$ cat src/rtl/fifo_rd_arbiter.sv
// Round-robin owner of an async FIFO's read port, living in the r_clk domain.
// Grants bursts of up to BURST_LEN accepted reads and steers rd_valid to the reading owner.
module fifo_rd_arbiter #(
    parameter int NUM_REQ   = 4,
    parameter int BURST_LEN = 4,
    parameter int EN_REG    = 1,
    parameter int DATA_LAT  = 0
) (
    input  logic               r_clk,
    input  logic               rrst_n,
    input  logic [NUM_REQ-1:0] req,
    input  logic               r_empty,
    output logic               r_en,
    output logic [NUM_REQ-1:0] gnt,
    output logic [NUM_REQ-1:0] rd_valid,
    output logic               busy
);
    localparam int IW = (NUM_REQ > 1) ? $clog2(NUM_REQ) : 1;
    localparam int CW = $clog2(BURST_LEN + 1);
    localparam logic [CW-1:0] BURST_MAX = CW'(BURST_LEN);
    localparam logic [IW-1:0] LAST_INIT = IW'(NUM_REQ - 1);

    typedef enum logic [1:0] {
        IDLE  = 2'd0,
        BURST = 2'd1,
        DRAIN = 2'd2
    } state_t;

    function automatic logic [NUM_REQ-1:0] onehot_f(input logic [IW-1:0] idx);
        logic [NUM_REQ-1:0] vec;
        vec = '0;
        for (int i = 0; i < NUM_REQ; i++) begin
            vec[i] = (int'(idx) == i);
        end
        return vec;
    endfunction

    state_t             state_r;
    state_t             state_next_s;
    logic [NUM_REQ-1:0] gnt_r;
    logic [IW-1:0]      owner_r;
    logic [IW-1:0]      last_r;
    logic               busy_r;
    logic [CW-1:0]      issued_cnt_r;
    logic [CW-1:0]      acc_cnt_r;

    logic               found_s;
    logic [IW-1:0]      pick_s;
    logic [IW-1:0]      cand_s;
    logic               req_own_s;
    logic               r_en_s;
    logic               acc_s;
    logic               rej_s;
    logic [IW-1:0]      acc_own_s;
    logic               pend_any_s;
    logic               acc_hit_s;
    logic               start_s;
    logic               stop_s;
    logic [NUM_REQ-1:0] acc_vec_s;

    assign req_own_s = |(req & gnt_r);
    assign r_en_s    = (state_r == BURST) & req_own_s & ~r_empty & (issued_cnt_r < BURST_MAX);
    assign acc_hit_s = ({1'b0, acc_cnt_r} + {{CW{1'b0}}, acc_s}) >= {1'b0, BURST_MAX};
    assign start_s   = (state_r == IDLE) & (state_next_s == BURST);
    assign stop_s    = (state_r == DRAIN) & (state_next_s == IDLE);

    // Rotating-priority search beginning just after the previous winner
    always_comb begin
        found_s = 1'b0;
        pick_s  = '0;
        cand_s  = last_r;
        for (int k = 0; k < NUM_REQ; k++) begin
            if (cand_s == LAST_INIT) begin
                cand_s = '0;
            end else begin
                cand_s = cand_s + IW'(1);
            end
            if (!found_s && (|(req & onehot_f(cand_s)))) begin
                found_s = 1'b1;
                pick_s  = cand_s;
            end else begin
                found_s = found_s;
            end
        end
    end

    // Next-state decode; DRAIN holds the grant until every issued read is resolved
    always_comb begin
        state_next_s = state_r;
        case (state_r)
            IDLE: begin
                if (found_s) begin
                    state_next_s = BURST;
                end else begin
                    state_next_s = IDLE;
                end
            end
            BURST: begin
                if (acc_hit_s || !req_own_s) begin
                    state_next_s = DRAIN;
                end else begin
                    state_next_s = BURST;
                end
            end
            DRAIN: begin
                if (!pend_any_s) begin
                    state_next_s = IDLE;
                end else begin
                    state_next_s = DRAIN;
                end
            end
            default: state_next_s = IDLE;
        endcase
    end

    // State, grant, owner and round-robin pointer registers
    always_ff @(posedge r_clk) begin
        if (!rrst_n) begin
            state_r <= IDLE;
            gnt_r   <= '0;
            owner_r <= '0;
            last_r  <= LAST_INIT;
            busy_r  <= 1'b0;
        end else begin
            state_r <= state_next_s;
            busy_r  <= (state_next_s != IDLE);
            if (start_s) begin
                gnt_r   <= onehot_f(pick_s);
                owner_r <= pick_s;
                last_r  <= pick_s;
            end else if (stop_s) begin
                gnt_r <= '0;
            end else begin
                gnt_r <= gnt_r;
            end
        end
    end

    // Burst counters: a rejected read gives its issue slot back
    always_ff @(posedge r_clk) begin
        if (!rrst_n) begin
            issued_cnt_r <= '0;
            acc_cnt_r    <= '0;
        end else if (start_s) begin
            issued_cnt_r <= '0;
            acc_cnt_r    <= '0;
        end else begin
            issued_cnt_r <= issued_cnt_r + CW'(r_en_s) - CW'(rej_s);
            acc_cnt_r    <= acc_cnt_r + CW'(acc_s);
        end
    end

    generate
        if (EN_REG == 0) begin : g_comb_acc
            // r_en already requires a non-empty FIFO, so every issue is accepted on the spot
            assign acc_s      = r_en_s;
            assign rej_s      = 1'b0;
            assign acc_own_s  = owner_r;
            assign pend_any_s = 1'b0;
        end else begin : g_reg_acc
            logic [EN_REG-1:0] pend_r;
            logic [IW-1:0]     pown_r [EN_REG];

            // Carry each issued read and its owner up to the FIFO's accept decision
            always_ff @(posedge r_clk) begin
                if (!rrst_n) begin
                    pend_r <= '0;
                    for (int i = 0; i < EN_REG; i++) begin
                        pown_r[i] <= '0;
                    end
                end else begin
                    pend_r[0] <= r_en_s;
                    pown_r[0] <= owner_r;
                    for (int i = 1; i < EN_REG; i++) begin
                        pend_r[i] <= pend_r[i-1];
                        pown_r[i] <= pown_r[i-1];
                    end
                end
            end

            assign acc_s      = pend_r[EN_REG-1] & ~r_empty;
            assign rej_s      = pend_r[EN_REG-1] & r_empty;
            assign acc_own_s  = pown_r[EN_REG-1];
            assign pend_any_s = |pend_r;
        end
    endgenerate

    assign acc_vec_s = acc_s ? onehot_f(acc_own_s) : {NUM_REQ{1'b0}};

    generate
        if (DATA_LAT == 0) begin : g_valid_now
            assign rd_valid = acc_vec_s;
        end else begin : g_valid_pipe
            logic [NUM_REQ-1:0] vpipe_r [DATA_LAT];

            // Delay the accepting owner to line up with the FIFO's read data
            always_ff @(posedge r_clk) begin
                if (!rrst_n) begin
                    for (int i = 0; i < DATA_LAT; i++) begin
                        vpipe_r[i] <= '0;
                    end
                end else begin
                    vpipe_r[0] <= acc_vec_s;
                    for (int i = 1; i < DATA_LAT; i++) begin
                        vpipe_r[i] <= vpipe_r[i-1];
                    end
                end
            end

            assign rd_valid = vpipe_r[DATA_LAT-1];
        end
    endgenerate

    assign r_en = r_en_s;
    assign gnt  = gnt_r;
    assign busy = busy_r;

endmodule
$ cat config.mk
export PLATFORM = ihp-sg13g2
export DESIGN_NAME = fifo_rd_arbiter
export DESIGN_NICKNAME = d
export VERILOG_FILES = /design/src/rtl/fifo_rd_arbiter.sv
export SDC_FILE = /design/constraint.sdc
export NUM_CORES = 1
export LEC_CHECK = 0
export BUFFER_PORTS_ARGS = -buffer_cell sg13g2_buf_1
export CORE_MARGIN = 35
export CORE_UTILIZATION = 40
export CTS_BUF_LIST = sg13g2_buf_4 sg13g2_buf_8
export DETAILED_ROUTE_END_ITERATION = 8
export PLACE_DENSITY = 0.69
export SLEW_MARGIN = 20
export SYNTH_ARGS = -nofsm -noshare
export SYNTH_HDL_FRONTEND = slang
export SYNTH_SLANG_ARGS = --single-unit
$ cat constraint.sdc
create_clock -name r_clk -period 0.9 [get_ports r_clk]
set_input_delay 0.225 -clock r_clk [delete_from_list [all_inputs] [get_ports r_clk]]
set_output_delay 0.225 -clock r_clk [all_outputs]
set_load 0.01 [all_outputs]
==> results of run 1 <==
kinds of logic (layout without fill, tap and decap cells):
group	Yosys count	in the layout	share of synthesized area, %
simple gates	63	63	28.7
compound gates	26	26	12.7
flops	20	20	49.5
buf+inv	12	77	3.67
xor+xnor	3	3	2.20
mux	3	3	2.84
other cells	1	20	0.367
flip-flops by register name, summed over array words and instances, names as in the netlist:
signal,cells
g_reg_acc.pown_r,2
last_r,2
owner_r,2
gnt,4
g_reg_acc.pend_r,1
state_r,2
busy,1
issued_cnt_r,3
acc_cnt_r,3
routing by layer:
layer   GRT usage (%)  wire length, microns
Metal2           7.53                  2530
Metal3           4.55                  1720
Metal4         0.0900                   167
Metal5              0                    17
cells in the mapped netlist:
master and instances:
a21oi_1 10, nand4_1 3, mux2_1 2, nor3_1 5, nand3_1 9, a22oi_1 5, xor2_1 1, nor4_2 1
nor2b_1 3, nand2b_1 5, dfrbpq_1 20, tiehi 1, or4_2 1, and2_1 8, nand3b_1 2, buf_2 2
a21o_1 2, o21ai_1 9, nor2_1 13, or2_1 2, nand2_1 9, nor4_1 2, xnor2_1 2, inv_1 10
mux2_2 1
per-stage QoR:
stage,instances,setup WS (ns)
after floorplan,147,-0.0159
after global placement,195,-0.160
after detailed placement,195,-0.191
after CTS,207,-0.133
after global routing,212,-0.179
final,212,-0.114
timing repair:
item,CTS,global route
setup buffers,7,6
pin swaps,7,22
hold endpoints to repair,0,0
resized for setup,23,19
cloned,0,0
endpoints found under the setup margin,15,20
area by class of cell:
cell class	count	area, sq um	area share, %
clock buffers	5	72.6	2.59
repair buffers	62	517	18.4
tie cells	20	145	5.17
inverters	10	56.2	2.00
flip-flops and latches	20	989	35.2
multi-input cells	95	1030	36.6
worst reg2reg max path, stage delays in order, from the launching register on:
cell	delay (ns)
dfrbpq_2	0.19
buf_1	0.07
buf_2	0.09
or2_1	0.14
o21ai_1	0.11
buf_2	0.14
nor2_1	0.05
mux2_1	0.11
report_power, final:
| group | switching, mW | internal (mW) | total (mW) |
|---|---|---|---|
| Sequential | 0.0358 | 1.30 | 1.33 |
| Combinational | 0.205 | 0.184 | 0.389 |
| Clock | 0.186 | 0.204 | 0.390 |
| Total | 0.426 | 1.68 | 2.11 |
how the worst max path moves through the flow:
stage                     from               to  slack, ns  cells after the start
finish              state_r[1]             r_en      -0.11                      4
global route        state_r[1]             r_en      -0.18                      4
CTS                 state_r[1]             r_en      -0.13                      4
detailed placement      req[2]           gnt[0]      -0.19                      5
global placement        req[2]  issued_cnt_r[2]      -0.16                      5
floorplan               req[1]           gnt[0]      -0.02                      4
==> key figures, run 1 <==
Setup path
  • FF-to-FF path depth: 7
  • CP Capture Type: primary output
  • Buf+Inv Stages, Crit Path: 1
  • Critical R2R Launch: state_r[1]
  • Crit path cell chain: nand2b_2, nor3_2, and2_1, buf_2
  • Flop2flop setup slack: -0.10 ns
  • Top delay family on crit path: simple AND/OR/NAND/NOR gates
  • Worst Path Arrival: 0.79 ns
  • CP max-delay cell: dfrbpq_2
  • Crit path launch type: flop
  • CP max FO: 2
  • Kind of critical path: reg2out
  • R2R Path End: issued_cnt_r[0]
  • CP max stage delay: 0.19 ns
  • Req. time, crit path: 0.67 ns

Synthesis
  • Yosys cell types: 25
  • Register area share after synthesis: 49.5%
  • Post-Syn Area: 1980 sq um
  • Synth Instances: 128
  • Synthesis-stage register bit count: 20
  • Biggest area consumer among synthesized cells: dfrbpq_1
  • Yosys top cell area share: 49.5%
  • Syn Area/Cell: 15.5 sq um
  • Dominant cells by area after synthesis: dfrbpq_1 50%, nor2_1 4.8%, a21oi_1 4.6%
  • Warnings from Yosys: 1

Detailed routing
  • Vias: 1129
  • Vias/cell: 5.33
  • DRT iter0 DRCs: 50
  • Residual DRC: 0
  • Post-route ant nets: 0
  • Number of detailed-route iterations in the first pass: 4
  • Wire per inst: 20.9 microns
  • WL final: 4440 microns

Finish
  • Synth-to-layout area growth: 41.8%
  • Commonest non-fill, non-tap cells in the layout: 49 x buf_1, 20 x tiehi, 15 x dfrbpq_1, 10 x buf_2
  • Design Area, Final: 2810 sq um
  • Core Util, Final: 62.3%
  • Filler instances: 261
  • Nets: 221
  • Most common cell after layout, fill and taps aside: buf_1
  • Fraction of layout cells with a size suffix above 1: 22.6%
  • Ant. Diodes: 0

Clocking
  • Root Driver: buf_4
  • CTS Buf Count: 5
  • # H-tree levels: 2
  • Cts hold-fix bufs: 0
  • CTS sink count: 20
  • CTS tree: built
  • Clk slew on worst S/H paths: 0.04 ns
  • Clock Latency Late Sink: 0.18 ns
  • Clock tree buffer depth: 2

Worst hold path
  • Worst hold-check path type: reg2reg
  • Hold path endpoint: g_reg_acc.pown_r[0][1]
  • Cell depth of the worst min-delay path: 1
  • HP Start: owner_r[1]

Global route
  • First-pass GRT wire length: 6680 microns
  • Vias in the first global route: 1093
  • GRT overflow: 0
  • Largest net degree at the start of global routing: 7
  • Total Routing Usage GR: 2.97%
  • Initial antenna violation count: 0

STA
  • RSZ-0062 raised after global routing: true
  • Final min period: 1.01 ns
  • Final slew viol count: 0
  • Fmax: 0.986 GHz
  • Max-fanout violation count: 0
  • TNS Setup: -0.915 ns
  • Slew margin rel.: 92.0%
  • Part of the cycle the worst path needs: 113%
  • Clock Skews: 0.00146 ns
  • Worst hold slack: 0.272 ns
  • Final setup violating endpoints: 18
  • Final setup margin: -0.114 ns
  • Worst Tran Pin Value: 0.200 ns
  • Endpoints failing hold: 0

Die
  • Core area: 4500 sq um
  • Die area: 19700 sq um
  • Die X: 140 microns
  • Well Taps: 0
  • I/O pins: 17
  • DIE HEIGHT: 140 microns
  • Initial Utilization: 44.0%
  • Row count: 17

Flow run
  • Max-cap violation count: 0

Power
  • Maximum vdd drop: 2.81 mV
  • P_leak: 117 nW
  • PD cells: 752 nW/um^2
  • Final Power: 2.11 mW

Outcome
  • Failing checks: negative setup slack
  • Outcome: finished, violations left

Placement
  • DPL Wire Length: 3350 microns
  • RePlAce Congestion: 0.500
  • Buffers on Ports: 16
  • Post-DP Area: 2460 sq um
(Power assumes the default switching activity.)
==> run 2: changes to the inputs <==
Settings changed: CORE_UTILIZATION 40 to 35, PLACE_DENSITY 0.69 to 0.63.
==> run 2 against run 1 <==
  * The run still ends with negative setup slack unresolved
  * Register-to-register slack is essentially flat
  * First-iteration DRC count decreased by 10%
  * Global-route usage fell by 0.33 points
  * Sequential share of layout area up 0.17 points
  * Wire length is 5.4% lower
  * Via count fell by 5.4%
  * Power increased by 0.41%
  * Highest routed layer is now Metal4
==> key figures, run 2 (synthesis gave the netlist of run 1 again) <==
Die
  • Die X: 145 microns (+3.5%)
  • Well Taps: 0 (unchanged)
  • Die area: 21100 sq um (+7.0%)
  • I/O pins: 17 (unchanged)
  • Row count: 19 (+2)
  • DIE HEIGHT: 145 microns (+3.5%)
  • Core area: 5380 sq um (+19%)
  • Initial Utilization: 36.8% (-7.1 points)

Placement
  • DPL Wire Length: 3260 microns (-2.8%)
  • DP Worst Slack: -0.197 ns (-0.00593 ns)
  • RePlAce Congestion: 0.481 (-3.8%)
  • Buffers on Ports: 16 (unchanged)

Setup path
  • Critical R2R Launch: state_r[1]
  • FF-to-FF path depth: 7 (unchanged)
  • CP max FO: 2 (unchanged)
  • CP endpoint: r_en
  • Flop2flop setup slack: -0.10 ns (about the same)
  • CP Capture Type: primary output
  • Kind of critical path: reg2out
  • Worst setup path start: state_r[1]
  • Worst Path Arrival: 0.81 ns (+0.02 ns)
  • Req. time, crit path: 0.67 ns (about the same)
  • R2R Path End: issued_cnt_r[1]
  • Crit path launch type: flop

STA
  • Slew margin rel.: 93.8% (+1.7 points)
  • Endpoints failing hold: 0 (unchanged)
  • Clock Skews: 0.00521 ns (+0.00375 ns)
  • Part of the cycle the worst path needs: 116% (+2.9 points)
  • Final min period: 1.04 ns (+0.0257 ns)
  • Final setup violating endpoints: 16 (-2)
  • RSZ-0062 raised after global routing: true
  • Final slew viol count: 0 (unchanged)
  • Max-fanout violation count: 0 (unchanged)
  • Final setup margin: -0.140 ns (-0.0257 ns)
  • Worst hold slack: 0.276 ns (+0.00378 ns)
  • Worst Tran Pin Value: 0.156 ns (-0.0438 ns)
  • Fmax: 0.962 GHz (-2.5%)

Clocking
  • CTS sink count: 20 (unchanged)
  • Cts hold-fix bufs: 0 (unchanged)
  • Clk slew on worst S/H paths: 0.04 ns (about the same)
  • Clock Latency Late Sink: 0.19 ns (about the same)
  • CTS Buf Count: 5 (unchanged)
  • Clock tree buffer depth: 2 (unchanged)
  • Root Driver: buf_4
  • CTS tree: built
  • # H-tree levels: 2 (unchanged)

Power
  • Switching part of the total: 20.8% (+0.61 points)
  • Maximum vdd drop: 6.10 mV (+120%)
  • Combinational Power Share: 18.3% (about the same)
  • P_leak: 174 nW (+50%)
  • PD cells: 763 nW/um^2 (+1.5%)
  • Clock share of power: 19.3% (+0.8 points)
  • Part of the power in registers: 62.4% (-0.7 points)
  • Final Power: 2.12 mW (+0.41%)
  • NetSw: 0.441 mW (+3.4%)
  • Internal: 1.68 mW (-0.36%)

Finish
  • Commonest non-fill, non-tap cells in the layout: 45 x buf_1, 20 x tiehi, 18 x dfrbpq_1, 12 x nor2_2, 12 x buf_2
  • Nets: 219 (-0.90%)
  • Synth-to-layout area growth: 40.3%
  • Filler instances: 325 (+25%)
  • Multi-input logic area: 1030 sq um (-0.18%)
  • Flip-flop and latch area: 983 sq um (-0.55%)
  • Fraction of layout cells with a size suffix above 1: 22.4% (-0.26 points)
  • Most common cell after layout, fill and taps aside: buf_1
  • Ant. Diodes: 0 (unchanged)
  • Core Util, Final: 51.7% (-11 points)
  • Largest register FFs: 4 (unchanged)

Worst hold path
  • Worst hold-check path type: reg2reg

Detailed routing
  • Wire per inst: 20.0 microns (-4.5%)
  • Vias/cell: 5.09 (-4.5%)
  • Vias: 1068 (-5.4%)
  • Residual DRC: 0 (unchanged)
  • DRT iter0 DRCs: 45 (-10%)
  • Number of detailed-route iterations in the first pass: 4 (unchanged)
  • WL final: 4200 microns (-5.4%)
  • Post-route ant nets: 0 (unchanged)

Global route
  • Initial antenna violation count: 0 (unchanged)
  • GRT overflow: 0 (unchanged)
  • Largest net degree at the start of global routing: 7 (unchanged)
  • Vias in the first global route: 1073 (-1.8%)
  • First-pass GRT wire length: 6310 microns (-5.5%)
  • Total Routing Usage GR: 2.63% (-0.33 points)

Outcome
  • Failing checks: negative setup slack
  • Outcome: finished, violations left

Flow run
  • Max-cap violation count: 0 (unchanged)
-- run 2: area by class of cell --
class / count / share of cell area [%]
tie: 20 / 5.23
clock buffer: 5 / 2.61
multi-input combinational: 95 / 36.9
timing repair buffer: 60 / 17.9
sequential: 20 / 35.4
inverter: 10 / 1.96
-- run 2: repair_timing --
action | CTS | global route
pin swaps | 5 | 16
setup endpoints to repair | 8 | 20
endpoints found under the hold margin | 0 | 0
setup buffers | 10 | 4
gates resized for setup | 19 | 17
-- run 2: power groups by stage --
stage | clock, mW | combinational [mW] | sequential [mW]
2_1_floorplan | 0 | 0.171 | 1.34
3_3_place_gp | 0 | 0.308 | 1.33
3_5_place_dp | 0 | 0.316 | 1.33
4_1_cts | 0.419 | 0.348 | 1.32
5_1_grt | 0.451 | 0.426 | 1.33
6_report | 0.408 | 0.389 | 1.32
-- run 2: worst min-delay path by stage --
| stage | end | from | slack, ns | cells after the start |
|---|---|---|---|---|
| 2_1_floorplan | g_reg_acc.pown_r[0][1] | owner_r[1] | 0.25 | 1 |
| 3_3_place_gp | g_reg_acc.pown_r[0][1] | owner_r[1] | 0.27 | 1 |
| 3_5_place_dp | g_reg_acc.pown_r[0][0] | owner_r[0] | 0.27 | 1 |
| 4_1_cts | g_reg_acc.pown_r[0][1] | owner_r[1] | 0.28 | 1 |
| 5_1_grt | g_reg_acc.pown_r[0][1] | owner_r[1] | 0.29 | 1 |
| 6_report | g_reg_acc.pown_r[0][1] | owner_r[1] | 0.28 | 1 |
-- run 2: per-layer routing --
metal	wire length (microns)	up-vias	GRT usage [%]	part of all wire [%]
Metal5	0	-	0	0
Metal4	45	0	0	1.1
Metal3	1610	12	3.92	38
Metal2	2540	452	6.92	61
Metal1	-	604	-	-
-- run 2: worst max-delay path, cell delays in order (launching register included) --
cell	delay (ns)
dfrbpq_2	0.18
nand2b_1	0.11
nor3_2	0.13
and2_1	0.12
buf_2	0.09
-- run 2: per-stage QoR --
stage / setup TNS, ns / area (sq um) / cells
after detailed placement: -2.32 / 2460 / 193
after CTS: -0.341 / 2670 / 207
after floorplan: -0.0586 / 2120 / 147
after global routing: -1.93 / 2780 / 210
final: -0.956 / 2780 / 210
after global placement: -1.79 / 2460 / 193
==> run 3: changes to the inputs <==
Settings changed: CELL_PAD_IN_SITES_DETAIL_PLACEMENT from default to 1, CELL_PAD_IN_SITES_GLOBAL_PLACEMENT from default to 1, PLACE_DENSITY 0.63 to 0.75.
==> run 3 against run 2 <==
  * The run still ends with negative setup slack unresolved
  * Clock power down 3%
  * First-iteration DRC count up 38%
  * Die area unchanged
  * Worst hold slack worse by 0.0015 ns
  * Wire length up 17%
  * Count of clock-buffer cells in the layout unchanged
  * Utilization up 0.24 points
  * Sequential power about the same
  * Global-route usage up 0.49 points
  * Non-clock buffer count up 1
==> key figures, run 3 (synthesis gave the netlist of run 1 again) <==
Setup path
  • CP Capture Type: primary output
  • CP max FO: 3 (+1)
  • Flop2flop setup slack: -0.07 ns (+0.03 ns)
  • Req. time, crit path: 0.67 ns (about the same)
  • Crit path launch type: flop
  • Worst Path Arrival: 0.77 ns (-0.04 ns)
  • Kind of critical path: reg2out

STA
  • Fmax: 1.01 GHz (+4.5%)
  • Endpoints failing hold: 0 (unchanged)
  • Final setup margin: -0.0950 ns (+0.0445 ns)
  • Worst Tran Pin Value: 0.164 ns (+0.00807 ns)
  • Slew margin rel.: 93.5% (-0.32 points)
  • Final slew viol count: 0 (unchanged)
  • Part of the cycle the worst path needs: 111% (-4.9 points)
  • Max-fanout violation count: 0 (unchanged)
  • RSZ-0062 raised after global routing: true
  • Final setup violating endpoints: 12 (-4)
  • Final min period: 0.995 ns (-0.0445 ns)
  • Clock Skews: 0.00344 ns (-0.00177 ns)

Global route
  • Total Routing Usage GR: 3.12% (+0.49 points)
  • GRT overflow: 0 (unchanged)
  • Largest net degree at the start of global routing: 8 (+1)
  • Initial antenna violation count: 0 (unchanged)
  • Vias in the first global route: 1129 (+5.2%)
  • First-pass GRT wire length: 7500 microns (+19%)

Placement
  • DP Worst Slack: -0.241 ns (-0.0441 ns)
  • DPL Wire Length: 3920 microns (+20%)
  • Buffers on Ports: 16 (unchanged)
  • Post-DP Area: 2480 sq um (+0.88%)
  • Placed insts: 196 (+1.6%)
  • RePlAce Congestion: 0.487 (+1.3%)

Power
  • Maximum vdd drop: 3.01 mV (-51%)
  • PD cells: 767 nW/um^2 (+0.56%)
  • P_leak: 151 nW (-13%)

Detailed routing
  • Number of detailed-route iterations in the first pass: 4 (unchanged)
  • Post-route ant nets: 0 (unchanged)
  • Vias: 1125 (+5.3%)
  • DRT iter0 DRCs: 62 (+38%)
  • Wire per inst: 23.4 microns (+17%)
  • WL final: 4930 microns (+17%)
  • Metal4 routed WL: 102 microns (+130%)
  • Wl on Metal2: 3100 microns (+22%)
  • WL Metal3: 1730 microns (+7.3%)
  • Residual DRC: 0 (unchanged)
  • Vias/cell: 5.33 (+4.8%)
  • Top sig layer: Metal4

Clocking
  • # H-tree levels: 2 (unchanged)
  • CTS tree: built
  • CTS sink count: 20 (unchanged)
  • CTS Buf Count: 5 (unchanged)
  • Root Driver: buf_4
  • Clk slew on worst S/H paths: 0.04 ns (about the same)
  • Clock Latency Late Sink: 0.19 ns (about the same)
  • Clock tree buffer depth: 2 (unchanged)

Die
  • I/O pins: 17 (unchanged)
  • Well Taps: 0 (unchanged)
  • Row count: 19 (unchanged)
  • Die X: 145 microns (unchanged)
  • Core area: 5380 sq um (unchanged)
  • Initial Utilization: 36.8% (unchanged)
  • DIE HEIGHT: 145 microns (unchanged)
  • Die area: 21100 sq um (unchanged)

Finish
  • Ant. Diodes: 0 (unchanged)
  • Most common cell after layout, fill and taps aside: buf_1
  • Design Area, Final: 2790 sq um (+0.46%)
  • Commonest non-fill, non-tap cells in the layout: 44 x buf_1, 20 x tiehi, 14 x dfrbpq_1, 13 x buf_2
  • Fraction of layout cells with a size suffix above 1: 22.7% (+0.37 points)
  • Nets: 220 (+0.46%)
  • Non-Filler Instances: 211 (+0.48%)
  • Core Util, Final: 51.9% (+0.24 points)
  • Synth-to-layout area growth: 41.0%
  • Largest register FFs: 4 (unchanged)

Worst hold path
  • Worst hold-check path type: reg2reg

Outcome
  • Outcome: finished, violations left
  • Failing checks: negative setup slack

Flow run
  • Max-cap violation count: 0 (unchanged)
run 3: what timing repair did:
action | in CTS | in global routing
hold buffers | 0 | 0
setup buffers | 7 | 5
resized for setup | 20 | 19
setup endpoints to repair | 11 | 19
pin swaps | 10 | 11
run 3: area by class of cell:
type	instances	area, sq um
Timing Repair Buffer	61	523
Fill cell	399	2590
Multi-Input combinational cell	95	1000
Inverter	10	56.2
Sequential cell	20	991
Clock buffer	5	72.6
Tie cell	20	145
run 3: worst paths after layout:
kind / startpoint / endpoint / cells past startpoint
worst max-delay path: state_r[1] / r_en / 4
worst min-delay path: owner_r[1] / g_reg_acc.pown_r[0][1] / 1
worst min register to register: owner_r[1] / g_reg_acc.pown_r[0][1] / 1
worst max register to register: state_r[1] / issued_cnt_r[0] / 6
run 3: per-layer routing:
| layer | GRT usage, % | up-vias |
|---|---|---|
| Metal1 | - | 606 |
| Metal4 | 0 | 0 |
| Metal5 | 0 | - |
| Metal3 | 4.12 | 19 |
| Metal2 | 8.87 | 500 |
run 3: power by group:
group / total, mW / switching, mW / internal, mW
Clock: 0.397 / 0.193 / 0.204
Sequential: 1.33 / 0.0330 / 1.30
Combinational: 0.414 / 0.217 / 0.197
run 3: through the flow:
step	hold WS, ns	power, mW	TNS, ns
finish	0.275	2.14	-0.559
floorplan	0.255	1.51	-0.0586
CTS	0.278	2.10	-0.331
global route	0.285	2.24	-1.62
detailed placement	0.264	1.67	-2.84
global placement	0.261	1.65	-2.09
run 3: critical path, cell delays in order (launching register included):
cell	delay, ns
dfrbpq_2	0.19
nand2b_2	0.11
nor3_2	0.08
and2_1	0.12
buf_2	0.09
